`config.mk`:
```
export PLATFORM = ihp-sg13g2
export DESIGN_NAME = clock_frequency_divider
export DESIGN_NICKNAME = d
export VERILOG_FILES = /design/src/rtl/clock_frequency_divider.sv
export SDC_FILE = /design/constraint.sdc
export NUM_CORES = 1
export LEC_CHECK = 0
export ABC_AREA = 1
export ABC_CLOCK_PERIOD_IN_PS = 1700
export BUFFER_PORTS_ARGS = -buffer_cell sg13g2_buf_4
export CAP_MARGIN = 20
export CELL_PAD_IN_SITES_DETAIL_PLACEMENT = 1
export CELL_PAD_IN_SITES_GLOBAL_PLACEMENT = 2
export CORE_MARGIN = 20
export CORE_UTILIZATION = 39
export DETAILED_ROUTE_END_ITERATION = 10
export PLACE_DENSITY_LB_ADDON = 0.1
export SETUP_SLACK_MARGIN = 0.05
export SLEW_MARGIN = 20
export SYNTH_ARGS = -nofsm -noshare
export SYNTH_HDL_FRONTEND = slang
export SYNTH_SLANG_ARGS = --single-unit
```
`constraint.sdc`:
```
create_clock -name InClock -period 1.7 [get_ports InClock]
set_input_delay 0.17 -clock InClock [delete_from_list [all_inputs] [get_ports InClock]]
set_output_delay 0.17 -clock InClock [all_outputs]
set_load 0.01 [all_outputs]
```
`src/rtl/clock_frequency_divider.sv`:
```
// ---------------------------------------------------------------------------
// clock_frequency_divider
//
// Purpose:
//   Derives a slow clock with a 50% duty cycle (OutClock) from a fast source
//   clock (InClock). It counts InClock cycles and toggles OutClock once every
//   half output period. It also produces a strobe (TickOut) that is high for
//   one InClock cycle, aligned with each rising edge of OutClock.
//
// Parameters:
//   INPUT_FREQUENCY   InClock frequency in Hz.
//   OUTPUT_FREQUENCY  Target OutClock frequency in Hz.
//
// Ports:
//   InClock   in   1  Source clock; all state advances on its rising edge.
//   resetApp  in   1  Asynchronous, active-high reset.
//   OutClock  out  1  Divided clock, registered, 50% duty cycle.
//   TickOut   out  1  High for the single InClock cycle in which OutClock
//                     has just risen.
// ---------------------------------------------------------------------------
module clock_frequency_divider #(
  parameter int INPUT_FREQUENCY  = 50_000_000,
  parameter int OUTPUT_FREQUENCY = 1
) (
  input  logic InClock,
  input  logic resetApp,
  output logic OutClock,
  output logic TickOut
);

  // A zero output frequency would divide by zero at elaboration, so it is
  // treated as 1 Hz. A half period below one cycle is clamped to one cycle,
  // which gives InClock/2.
  localparam int OUT_FREQ_SAFE = (OUTPUT_FREQUENCY < 1) ? 1 : OUTPUT_FREQUENCY;
  localparam int HALF_RAW      = INPUT_FREQUENCY / (2 * OUT_FREQ_SAFE);
  localparam int HALF_PERIOD   = (HALF_RAW < 1) ? 1 : HALF_RAW;
  localparam int CNT_RAW       = $clog2(HALF_PERIOD + 1);
  localparam int CNT_WIDTH     = (CNT_RAW < 1) ? 1 : CNT_RAW;

  localparam logic [CNT_WIDTH-1:0] LAST_COUNT = CNT_WIDTH'(HALF_PERIOD - 1);

  logic [CNT_WIDTH-1:0] halfCount;

  // The comparison uses >= rather than ==. This keeps any unexpected counter
  // value from running past the wrap point.
  // TickOut takes the inverted old OutClock value. It is therefore set only
  // on the toggle that drives OutClock from 0 to 1.
  always_ff @(posedge InClock or posedge resetApp) begin
    if (resetApp) begin
      halfCount <= '0;
      OutClock  <= 1'b0;
      TickOut   <= 1'b0;
    end else if (halfCount >= LAST_COUNT) begin
      halfCount <= '0;
      OutClock  <= ~OutClock;
      TickOut   <= ~OutClock;
    end else begin
      halfCount <= halfCount + 1'b1;
      TickOut   <= 1'b0;
    end
  end

endmodule

```
==> results.sh, run 1 <==
export IMPL_whs_ns=0.269
export IMPL_ant_nets=0
export IMPL_port_buffers=3
export IMPL_taps=0
export IMPL_utilization_pct=47.2
export IMPL_root_buffer="buf_4"
export IMPL_power_density_nw_per_um2=426
export IMPL_relSlewSlack_pct=90.4
export IMPL_critPathKind="reg -> reg"
export IMPL_yosys_register_bits=27
export IMPL_worst_pin_slew_ns=0.241
export IMPL_drv_fanout=0
export IMPL_drt_iter0_markers=39
export IMPL_yosysSeqAreaShare_pct=57.6
export IMPL_postSynthCellCount=151
export IMPL_placed_area_sq_um=2400
export IMPL_first_pass_iters=4
export IMPL_drc=0
export IMPL_finish_instance_area_sq_um=2590
export IMPL_cts_buffers=5
export IMPL_layout_cells_non_filler=178
export IMPL_crit_family="simple AND/OR/NAND/NOR gates"
export IMPL_vias_per_cell=5.70
export IMPL_drv_slew=0
export IMPL_cts_sinks=27
export IMPL_setup_ws_ns=0.107
export IMPL_layout_drive_gt1_share_pct=12.9
export IMPL_path_cells="nand2_2, nor3_2, nand4_1, nor3_2, nand4_1, buf_2, nor3_2, buf_8, nand2_1, nand2_1, nand2_1, nor2_1"
export IMPL_initial_core_util_pct=41.9
export IMPL_avgSynthCellArea_sq_um=15.2
export IMPL_vias=1015
export IMPL_dp_worst_setup_slack_ns=0.0676
export IMPL_clk_pin_slew_ns=0.05
export IMPL_reg2reg_slack_ns=0.11
export IMPL_ys_warn_count=1
export IMPL_die_h_um=117
export IMPL_tritoncts="done"
export IMPL_crit_arrival_ns=1.67
export IMPL_grt_remaining_overflow=0
export IMPL_cts_max_level=2
export IMPL_p_leak_nw=171
export IMPL_core_sq_um=5480
export IMPL_crit_buf_inv=2
export IMPL_post_route_period_util_pct=93.7
export IMPL_grt_pass1_wl_um=5910
export IMPL_hold_viol=0
export IMPL_grt_pass1_vias=1054
export IMPL_clk_latency_ns=0.19
export IMPL_cpPeakStageDelay_ns=0.20
export IMPL_start_kind="flip-flop"
export IMPL_wl_per_cell_um=20.1
export IMPL_gp_congestion=0.453
export IMPL_rsz0062_at_grt="yes"
export IMPL_die_area_sq_um=13600
export IMPL_synthDistinctLibCells=16
export IMPL_dp_cells=162
export IMPL_std_cell_rows=19
export IMPL_fillers=395
export IMPL_cp_max_fo=6
export IMPL_grtUsageTotal_pct=3.77
export IMPL_critPathRequiredTime_ns=1.77
export IMPL_setup_violations=0
export IMPL_ir_drop_mv=2.91
export IMPL_crit_slowest_cell="dfrbpq_2"
export IMPL_seqCellArea_sq_um=1330
export IMPL_hpwl_um=2670
export IMPL_antenna_found_initial=0
export IMPL_status="finished, final reports clean"
export IMPL_synth_nets=153
export IMPL_area_growth_pct=12.8
export IMPL_cp_end_kind="flip-flop"
export IMPL_max_freq_mhz=628
export IMPL_grt_max_degree=9
export IMPL_netlist_area_sq_um=2300
export IMPL_cts_buffer_depth=2
export IMPL_antenna_diode_count=0
export IMPL_die_width_um=117
export IMPL_multi_input_area_sq_um=816
export IMPL_tns_ns=0
export IMPL_drv_cap=0
export IMPL_min_period_ns=1.59
export IMPL_total_power_mw=1.10
export IMPL_io_pins=4
export IMPL_wirelength_um=3580
export IMPL_fin_skew_ns=0.00706
export IMPL_final_nets=181
export IMPL_hold_class="reg -> reg"
cell usage after synthesis, drive strengths merged:
cell | instances | area share [%]
nor2b | 3 | 1.2
nand3 | 7 | 2.8
nand2 | 21 | 7.0
nand4 | 2 | 0.95
a21oi | 3 | 1.2
dfrbpq | 27 | 58
inv | 30 | 7.2
o21ai | 2 | 0.79
nor4 | 2 | 0.95
nor2 | 27 | 8.5
buf | 1 | 0.40
nor3 | 25 | 11
xnor2 | 1 | 0.63
path summary, 6_finish.rpt:
kind | start | to | depth (start not counted)
setup reg to reg | halfCount[0]$_DFF_PP0_ | halfCount[23]$_DFF_PP0_ | 12
setup / recovery | halfCount[0]$_DFF_PP0_ | halfCount[23]$_DFF_PP0_ | 12
hold / removal | halfCount[0]$_DFF_PP0_ | halfCount[0]$_DFF_PP0_ | 1
hold reg to reg | halfCount[0]$_DFF_PP0_ | halfCount[0]$_DFF_PP0_ | 1
min in group asynchronous | resetApp | halfCount[1]$_DFF_PP0_ | 2
max in group asynchronous | resetApp | halfCount[10]$_DFF_PP0_ | 3
sequential cells by signal, summed over array words and instances, names as in the netlist:
| name | flops |
|---|---|
| OutClock | 1 |
| TickOut | 1 |
| halfCount | 25 |
per-layer routing:
metal | up-vias | track usage, % | routed length [um]
Metal2 | 464 | 9.52 | 2000
Metal5 | - | 0 | 0
Metal3 | 2 | 6.03 | 1560
Metal4 | 0 | 0 | 17
Metal1 | 549 | - | -
placed cells by master, fill, tap and decap left out:
cell | netlist | routed
inv_2 | 1 | 1
nand2_1 | 19 | 18
dfrbpq_1 | 27 | 25
buf_4 | 0 | 8
nand4_1 | 2 | 2
buf_8 | 0 | 1
nor3_1 | 22 | 20
o21ai_1 | 2 | 2
nor3_2 | 3 | 5
a21oi_1 | 3 | 3
nor4_1 | 2 | 2
inv_1 | 29 | 30
buf_2 | 1 | 3
xnor2_1 | 1 | 1
nor2b_1 | 3 | 3
nand2_2 | 2 | 3
buf_1 | 0 | 15
nand3_1 | 7 | 7
nor2_1 | 27 | 27
dfrbpq_2 | 0 | 2
worst reg2reg max path, delay by kind of cell (launching register included):
kind	cells	stage delay (ns)
DFF	1	0.20
and+or+nand+nor	10	1.08
buffers and inverters	2	0.22
layout make-up:
| class | instances | area share, % |
|---|---|---|
| clock buffer | 5 | 2.80 |
| multi-input combinational | 93 | 31.5 |
| sequential | 27 | 51.2 |
| timing repair buffer | 22 | 7.85 |
| clock inverter | 1 | 0.210 |
| inverter | 30 | 6.38 |
cell families after synthesis:
logic type	count (synthesis)	synth area share, %
simple gates	87	32.2
buf+inv	31	7.59
flops	27	57.6
compound gates	5	1.98
xor+xnor	1	0.632
timing repair:
| item | 4_1_cts | 5_1_grt |
|---|---|---|
| hold buffers | 0 | 0 |
| endpoints found under the setup margin | 0 | 7 |
| gates resized for setup | 0 | 7 |
| setup buffers | 0 | 10 |
power breakdown:
group          internal, mW  switching [mW]
clock network         0.111           0.134
logic               0.00221         0.00847
registers             0.847               0
total                 0.960           0.142
Note: power is estimated with default switching activity, not from simulation.
==> run 2, diff against run 1 <==
- RECOVER_POWER: not set -> 100
==> results.sh, run 2 (same netlist as run 1, synthesis figures left out) <==
export IMPL_drt_metal2_wl_um=2010
export IMPL_total_power_mw=1.10
export IMPL_drt_iter0_markers=39
export IMPL_root_buffer="buf_4"
export IMPL_vias_per_cell=5.71
export IMPL_antenna_diode_count=0
export IMPL_rsz0062_at_grt="yes"
export IMPL_ant_nets=0
export IMPL_holdPathStages=1
export IMPL_cts_max_level=2
export IMPL_die_h_um=117
export IMPL_largest_reg_flops=25
export IMPL_gp_congestion=0.453
export IMPL_area_growth_pct=12.6
export IMPL_std_cell_rows=19
export IMPL_hold_class="reg -> reg"
export IMPL_final_nets=181
export IMPL_critPathRequiredTime_ns=1.77
export IMPL_vias=1017
export IMPL_core_sq_um=5480
export IMPL_crit_arrival_ns=1.67
export IMPL_finish_instance_area_sq_um=2580
export IMPL_grt_pass1_wl_um=5910
export IMPL_hpwl_um=2670
export IMPL_worst_pin_slew_ns=0.238
export IMPL_rr_worst_depth=12
export IMPL_cp_end_kind="flip-flop"
export IMPL_ir_drop_mv=2.91
export IMPL_utilization_pct=47.1
export IMPL_drv_cap=0
export IMPL_grtUsageTotal_pct=3.77
export IMPL_wirelength_um=3590
export IMPL_drv_slew=0
export IMPL_max_freq_mhz=628
export IMPL_port_buffers=3
export IMPL_cp_max_fo=6
export IMPL_r2r_start="halfCount[0]$_DFF_PP0_"
export IMPL_placed_area_sq_um=2400
export IMPL_first_pass_iters=4
export IMPL_final_common_cell="inv_1"
export IMPL_clk_latency_ns=0.19
export IMPL_min_period_ns=1.59
export IMPL_power_density_nw_per_um2=427
export IMPL_clk_pin_slew_ns=0.05
export IMPL_wl_per_cell_um=20.2
export IMPL_grt_remaining_overflow=0
export IMPL_taps=0
export IMPL_cts_sinks=27
export IMPL_min_from="halfCount[0]$_DFF_PP0_"
export IMPL_critPathKind="reg -> reg"
export IMPL_grt_max_degree=9
export IMPL_postCtsHoldBufs=0
export IMPL_relSlewSlack_pct=90.5
export IMPL_layout_drive_gt1_share_pct=10.1
export IMPL_p_leak_nw=171
export IMPL_cts_buffer_depth=2
export IMPL_layout_cells_non_filler=178
export IMPL_setup_violations=0
export IMPL_tritoncts="done"
export IMPL_dr_wl_metal3_um=1560
export IMPL_top_register="halfCount"
export IMPL_status="finished, final reports clean"
export IMPL_fin_skew_ns=0.00699
export IMPL_initial_core_util_pct=41.9
export IMPL_die_area_sq_um=13600
export IMPL_min_to="halfCount[0]$_DFF_PP0_"
export IMPL_cts_buffers=5
export IMPL_post_route_period_util_pct=93.7
export IMPL_reg2reg_slack_ns=0.11
export IMPL_hold_viol=0
export IMPL_start_kind="flip-flop"
export IMPL_whs_ns=0.270
export IMPL_io_pins=4
export IMPL_drv_fanout=0
export IMPL_reg_top3="halfCount x25, OutClock x1, TickOut x1"
export IMPL_grt_pass1_vias=1054
export IMPL_drc=0
export IMPL_rr_endpoint="halfCount[23]$_DFF_PP0_"
export IMPL_dp_cells=162
export IMPL_final_cell_mix="inv_1 (30), nor2_1 (27), dfrbpq_1 (25)"
export IMPL_routed_wl_metal4_um=17
export IMPL_antenna_found_initial=0
export IMPL_die_width_um=117
## run 2: cell count changes in the layout (fill, tap and decap cells not counted), sizes merged
cell         previous run  this run
buf                    27        24
dlygate4sd2             0         3
## run 2: metrics by stage
step,setup WS (ns),setup TNS [ns]
6_report,0.107,0
5_1_grt,-0.0467,-0.167
4_1_cts,0.0578,0
3_5_place_dp,0.0676,0
3_3_place_gp,0.151,0
2_1_floorplan,0.368,0
## run 2: cell type report
type | instances | area (sq um)
Clock inverter | 1 | 5.44
Multi-Input combinational cell | 93 | 813
Clock buffer | 5 | 72.6
Inverter | 30 | 165
Sequential cell | 27 | 1330
Timing Repair Buffer | 22 | 201
Fill cell | 395 | 2900
## run 2: power by group
group / total (mW) / internal (mW) / switching (mW)
combinational: 0.0104 / 0.00201 / 0.00843
clock: 0.245 / 0.111 / 0.134
sequential: 0.847 / 0.847 / 0
## run 2: worst max-delay path, stage by stage, from the launching register on
cell and delay (ns):
dfrbpq_2 0.20, nand2_2 0.07, nor3_2 0.17, nand4_1 0.20
nor3_2 0.18, nand4_1 0.13, buf_2 0.11, nor3_2 0.11
buf_8 0.11, nand2_1 0.06, nand2_1 0.05, nand2_1 0.05
nor2_1 0.05
## run 2: routing by layer
layer / vias up / GRT usage, % / share of wire, %
Metal5: - / 0 / 0
Metal4: 0 / 0 / 0.47
Metal3: 2 / 6.03 / 44
Metal2: 466 / 9.52 / 56
Metal1: 549 / - / -
## run 2: timing repair
action,CTS,global route
setup endpoints to repair,0,7
resized for setup,0,7
setup buffers,0,10
## run 2: worst max path at each step
stage,start,end,slack (ns),cells past startpoint
2_1_floorplan,halfCount[0]$_DFF_PP0_,halfCount[20]$_DFF_PP0_,0.37,10
3_3_place_gp,halfCount[0]$_DFF_PP0_,halfCount[21]$_DFF_PP0_,0.15,10
3_5_place_dp,halfCount[0]$_DFF_PP0_,halfCount[21]$_DFF_PP0_,0.07,10
4_1_cts,halfCount[0]$_DFF_PP0_,halfCount[21]$_DFF_PP0_,0.06,10
5_1_grt,halfCount[0]$_DFF_PP0_,halfCount[19]$_DFF_PP0_,-0.05,10
6_report,halfCount[0]$_DFF_PP0_,halfCount[23]$_DFF_PP0_,0.11,12
==> run 3, diff against run 2 <==
- SETUP_SLACK_MARGIN: 0.05 -> 0.15
==> results.sh, run 3 (same netlist as run 1, synthesis figures left out) <==
export IMPL_drv_cap=0
export IMPL_clk_latency_ns=0.19
export IMPL_layout_cells_non_filler=182
export IMPL_wirelength_um=3750
export IMPL_rsz0062_at_grt="yes"
export IMPL_antenna_diode_count=0
export IMPL_p_leak_nw=168
export IMPL_dr_wl_metal3_um=1590
export IMPL_ir_drop_mv=3.27
export IMPL_core_sq_um=5480
export IMPL_p_switching_uw=141
export IMPL_vias_per_cell=5.73
export IMPL_setup_violations=0
export IMPL_total_power_mw=1.10
export IMPL_drv_slew=0
export IMPL_cp_end_kind="flip-flop"
export IMPL_p_sw_share_pct=12.8
export IMPL_power_density_nw_per_um2=413
export IMPL_critPathRequiredTime_ns=1.77
export IMPL_reg_top3="halfCount x25, OutClock x1, TickOut x1"
export IMPL_pwr_share_seq_pct=76.9
export IMPL_io_pins=4
export IMPL_cts_buffers=5
export IMPL_initial_core_util_pct=41.9
export IMPL_drt_iter0_markers=51
export IMPL_utilization_pct=48.6
export IMPL_final_common_cell="inv_1"
export IMPL_taps=0
export IMPL_cts_buffer_depth=2
export IMPL_final_cell_mix="inv_1 (30), dfrbpq_1 (26), nor2_1 (25)"
export IMPL_min_period_ns=1.59
export IMPL_drt_metal2_wl_um=2150
export IMPL_cts_sinks=27
export IMPL_die_area_sq_um=13600
export IMPL_top_register="halfCount"
export IMPL_hold_viol=0
export IMPL_critPathKind="reg -> reg"
export IMPL_fillers=390
export IMPL_clk_pin_slew_ns=0.04
export IMPL_worst_pin_slew_ns=0.266
export IMPL_std_cell_rows=19
export IMPL_relSlewSlack_pct=89.4
export IMPL_largest_reg_flops=25
export IMPL_status="finished, final reports clean"
export IMPL_layout_drive_gt1_share_pct=13.7
export IMPL_grt_pass1_vias=1065
export IMPL_first_pass_iters=3
export IMPL_dp_cells=162
export IMPL_wl_per_cell_um=20.6
export IMPL_pwr_share_clk_pct=22.1
export IMPL_routed_wl_metal4_um=18
export IMPL_area_growth_pct=16.1
export IMPL_placed_area_sq_um=2400
export IMPL_ant_nets=0
export IMPL_cts_max_level=2
export IMPL_port_buffers=3
export IMPL_grt_pass1_wl_um=5980
export IMPL_post_route_period_util_pct=93.6
export IMPL_drv_fanout=0
export IMPL_gp_congestion=0.453
export IMPL_grtUsageTotal_pct=3.83
export IMPL_antenna_found_initial=0
export IMPL_final_nets=185
export IMPL_grt_max_degree=9
export IMPL_cp_max_fo=5
export IMPL_p_comb_share_pct=1.0
export IMPL_die_h_um=117
export IMPL_hold_class="reg -> reg"
export IMPL_whs_ns=0.277
export IMPL_drc=0
export IMPL_vias=1042
export IMPL_die_width_um=117
export IMPL_hpwl_um=2670
export IMPL_max_freq_mhz=629
export IMPL_root_buffer="buf_4"
export IMPL_start_kind="flip-flop"
export IMPL_fin_skew_ns=0.00568
export IMPL_grt_remaining_overflow=0
export IMPL_crit_arrival_ns=1.66
export IMPL_tritoncts="done"
export IMPL_finish_instance_area_sq_um=2670
export IMPL_p_int_uw=959
[run 3: changes by cell type in the layout (fill, tap and decap cells not counted), sizes merged]
cell | previous run | this run
buf | 24 | 28
[run 3: cell type report]
class	count	area (sq um)	share of cell area [%]
clock buffer	5	72.6	2.72
clock inverter	1	5.44	0.204
inverter	30	165	6.19
multi-input combinational	93	853	32.0
sequential	27	1320	49.7
timing repair buffer	26	245	9.19
[run 3: metrics by stage]
| step | TNS [ns] | setup WS [ns] |
|---|---|---|
| after floorplan | 0 | 0.368 |
| after global placement | 0 | 0.151 |
| after detailed placement | 0 | 0.0676 |
| after CTS | 0 | 0.124 |
| after global routing | -0.00390 | -0.00370 |
| final | 0 | 0.109 |
[run 3: worst paths after layout]
kind | cells after the start | startpoint | slack (ns) | endpoint
max | 9 | halfCount[0]$_DFF_PP0_ | 0.11 | halfCount[24]$_DFF_PP0_
min | 1 | OutClock$_DFFE_PP0P_ | 0.28 | TickOut$_DFF_PP0_
max reg2reg | 9 | halfCount[0]$_DFF_PP0_ | 0.11 | halfCount[24]$_DFF_PP0_
min reg2reg | 1 | OutClock$_DFFE_PP0P_ | 0.28 | TickOut$_DFF_PP0_
max in group asynchronous | 3 | resetApp | 0.97 | halfCount[10]$_DFF_PP0_
min in group asynchronous | 2 | resetApp | 0.43 | halfCount[1]$_DFF_PP0_
[run 3: what timing repair did]
action	4_1_cts	5_1_grt
endpoints found under the setup margin	7	24
pin swaps	2	10
hold buffers	0	0
setup buffers	3	11
gates cloned	0	0
gates resized for setup	1	21
[run 3: worst max-delay path: stages, from the launching register on]
cell and delay (ns):
dfrbpq_1 0.21, nand2_2 0.08, nor3_2 0.17, nand4_1 0.19, nor3_2 0.18, nand4_1 0.18
nor3_2 0.12, buf_2 0.14, nand3_1 0.12, a21oi_1 0.09
[run 3: power by group through the flow]
stage	logic, mW	clock network [mW]	registers [mW]
2_1_floorplan	0.00594	0	0.858
3_3_place_gp	0.0108	0	0.858
3_5_place_dp	0.0111	0	0.858
4_1_cts	0.0112	0.252	0.845
5_1_grt	0.0118	0.275	0.844
6_report	0.0104	0.243	0.846
[run 3: per-layer routing]
metal	global-route usage, %	up-vias	part of all wire [%]
Metal3	6.11	7	42
Metal5	0	-	0
Metal4	0	0	0.48
Metal2	9.65	474	57
Metal1	-	561	-
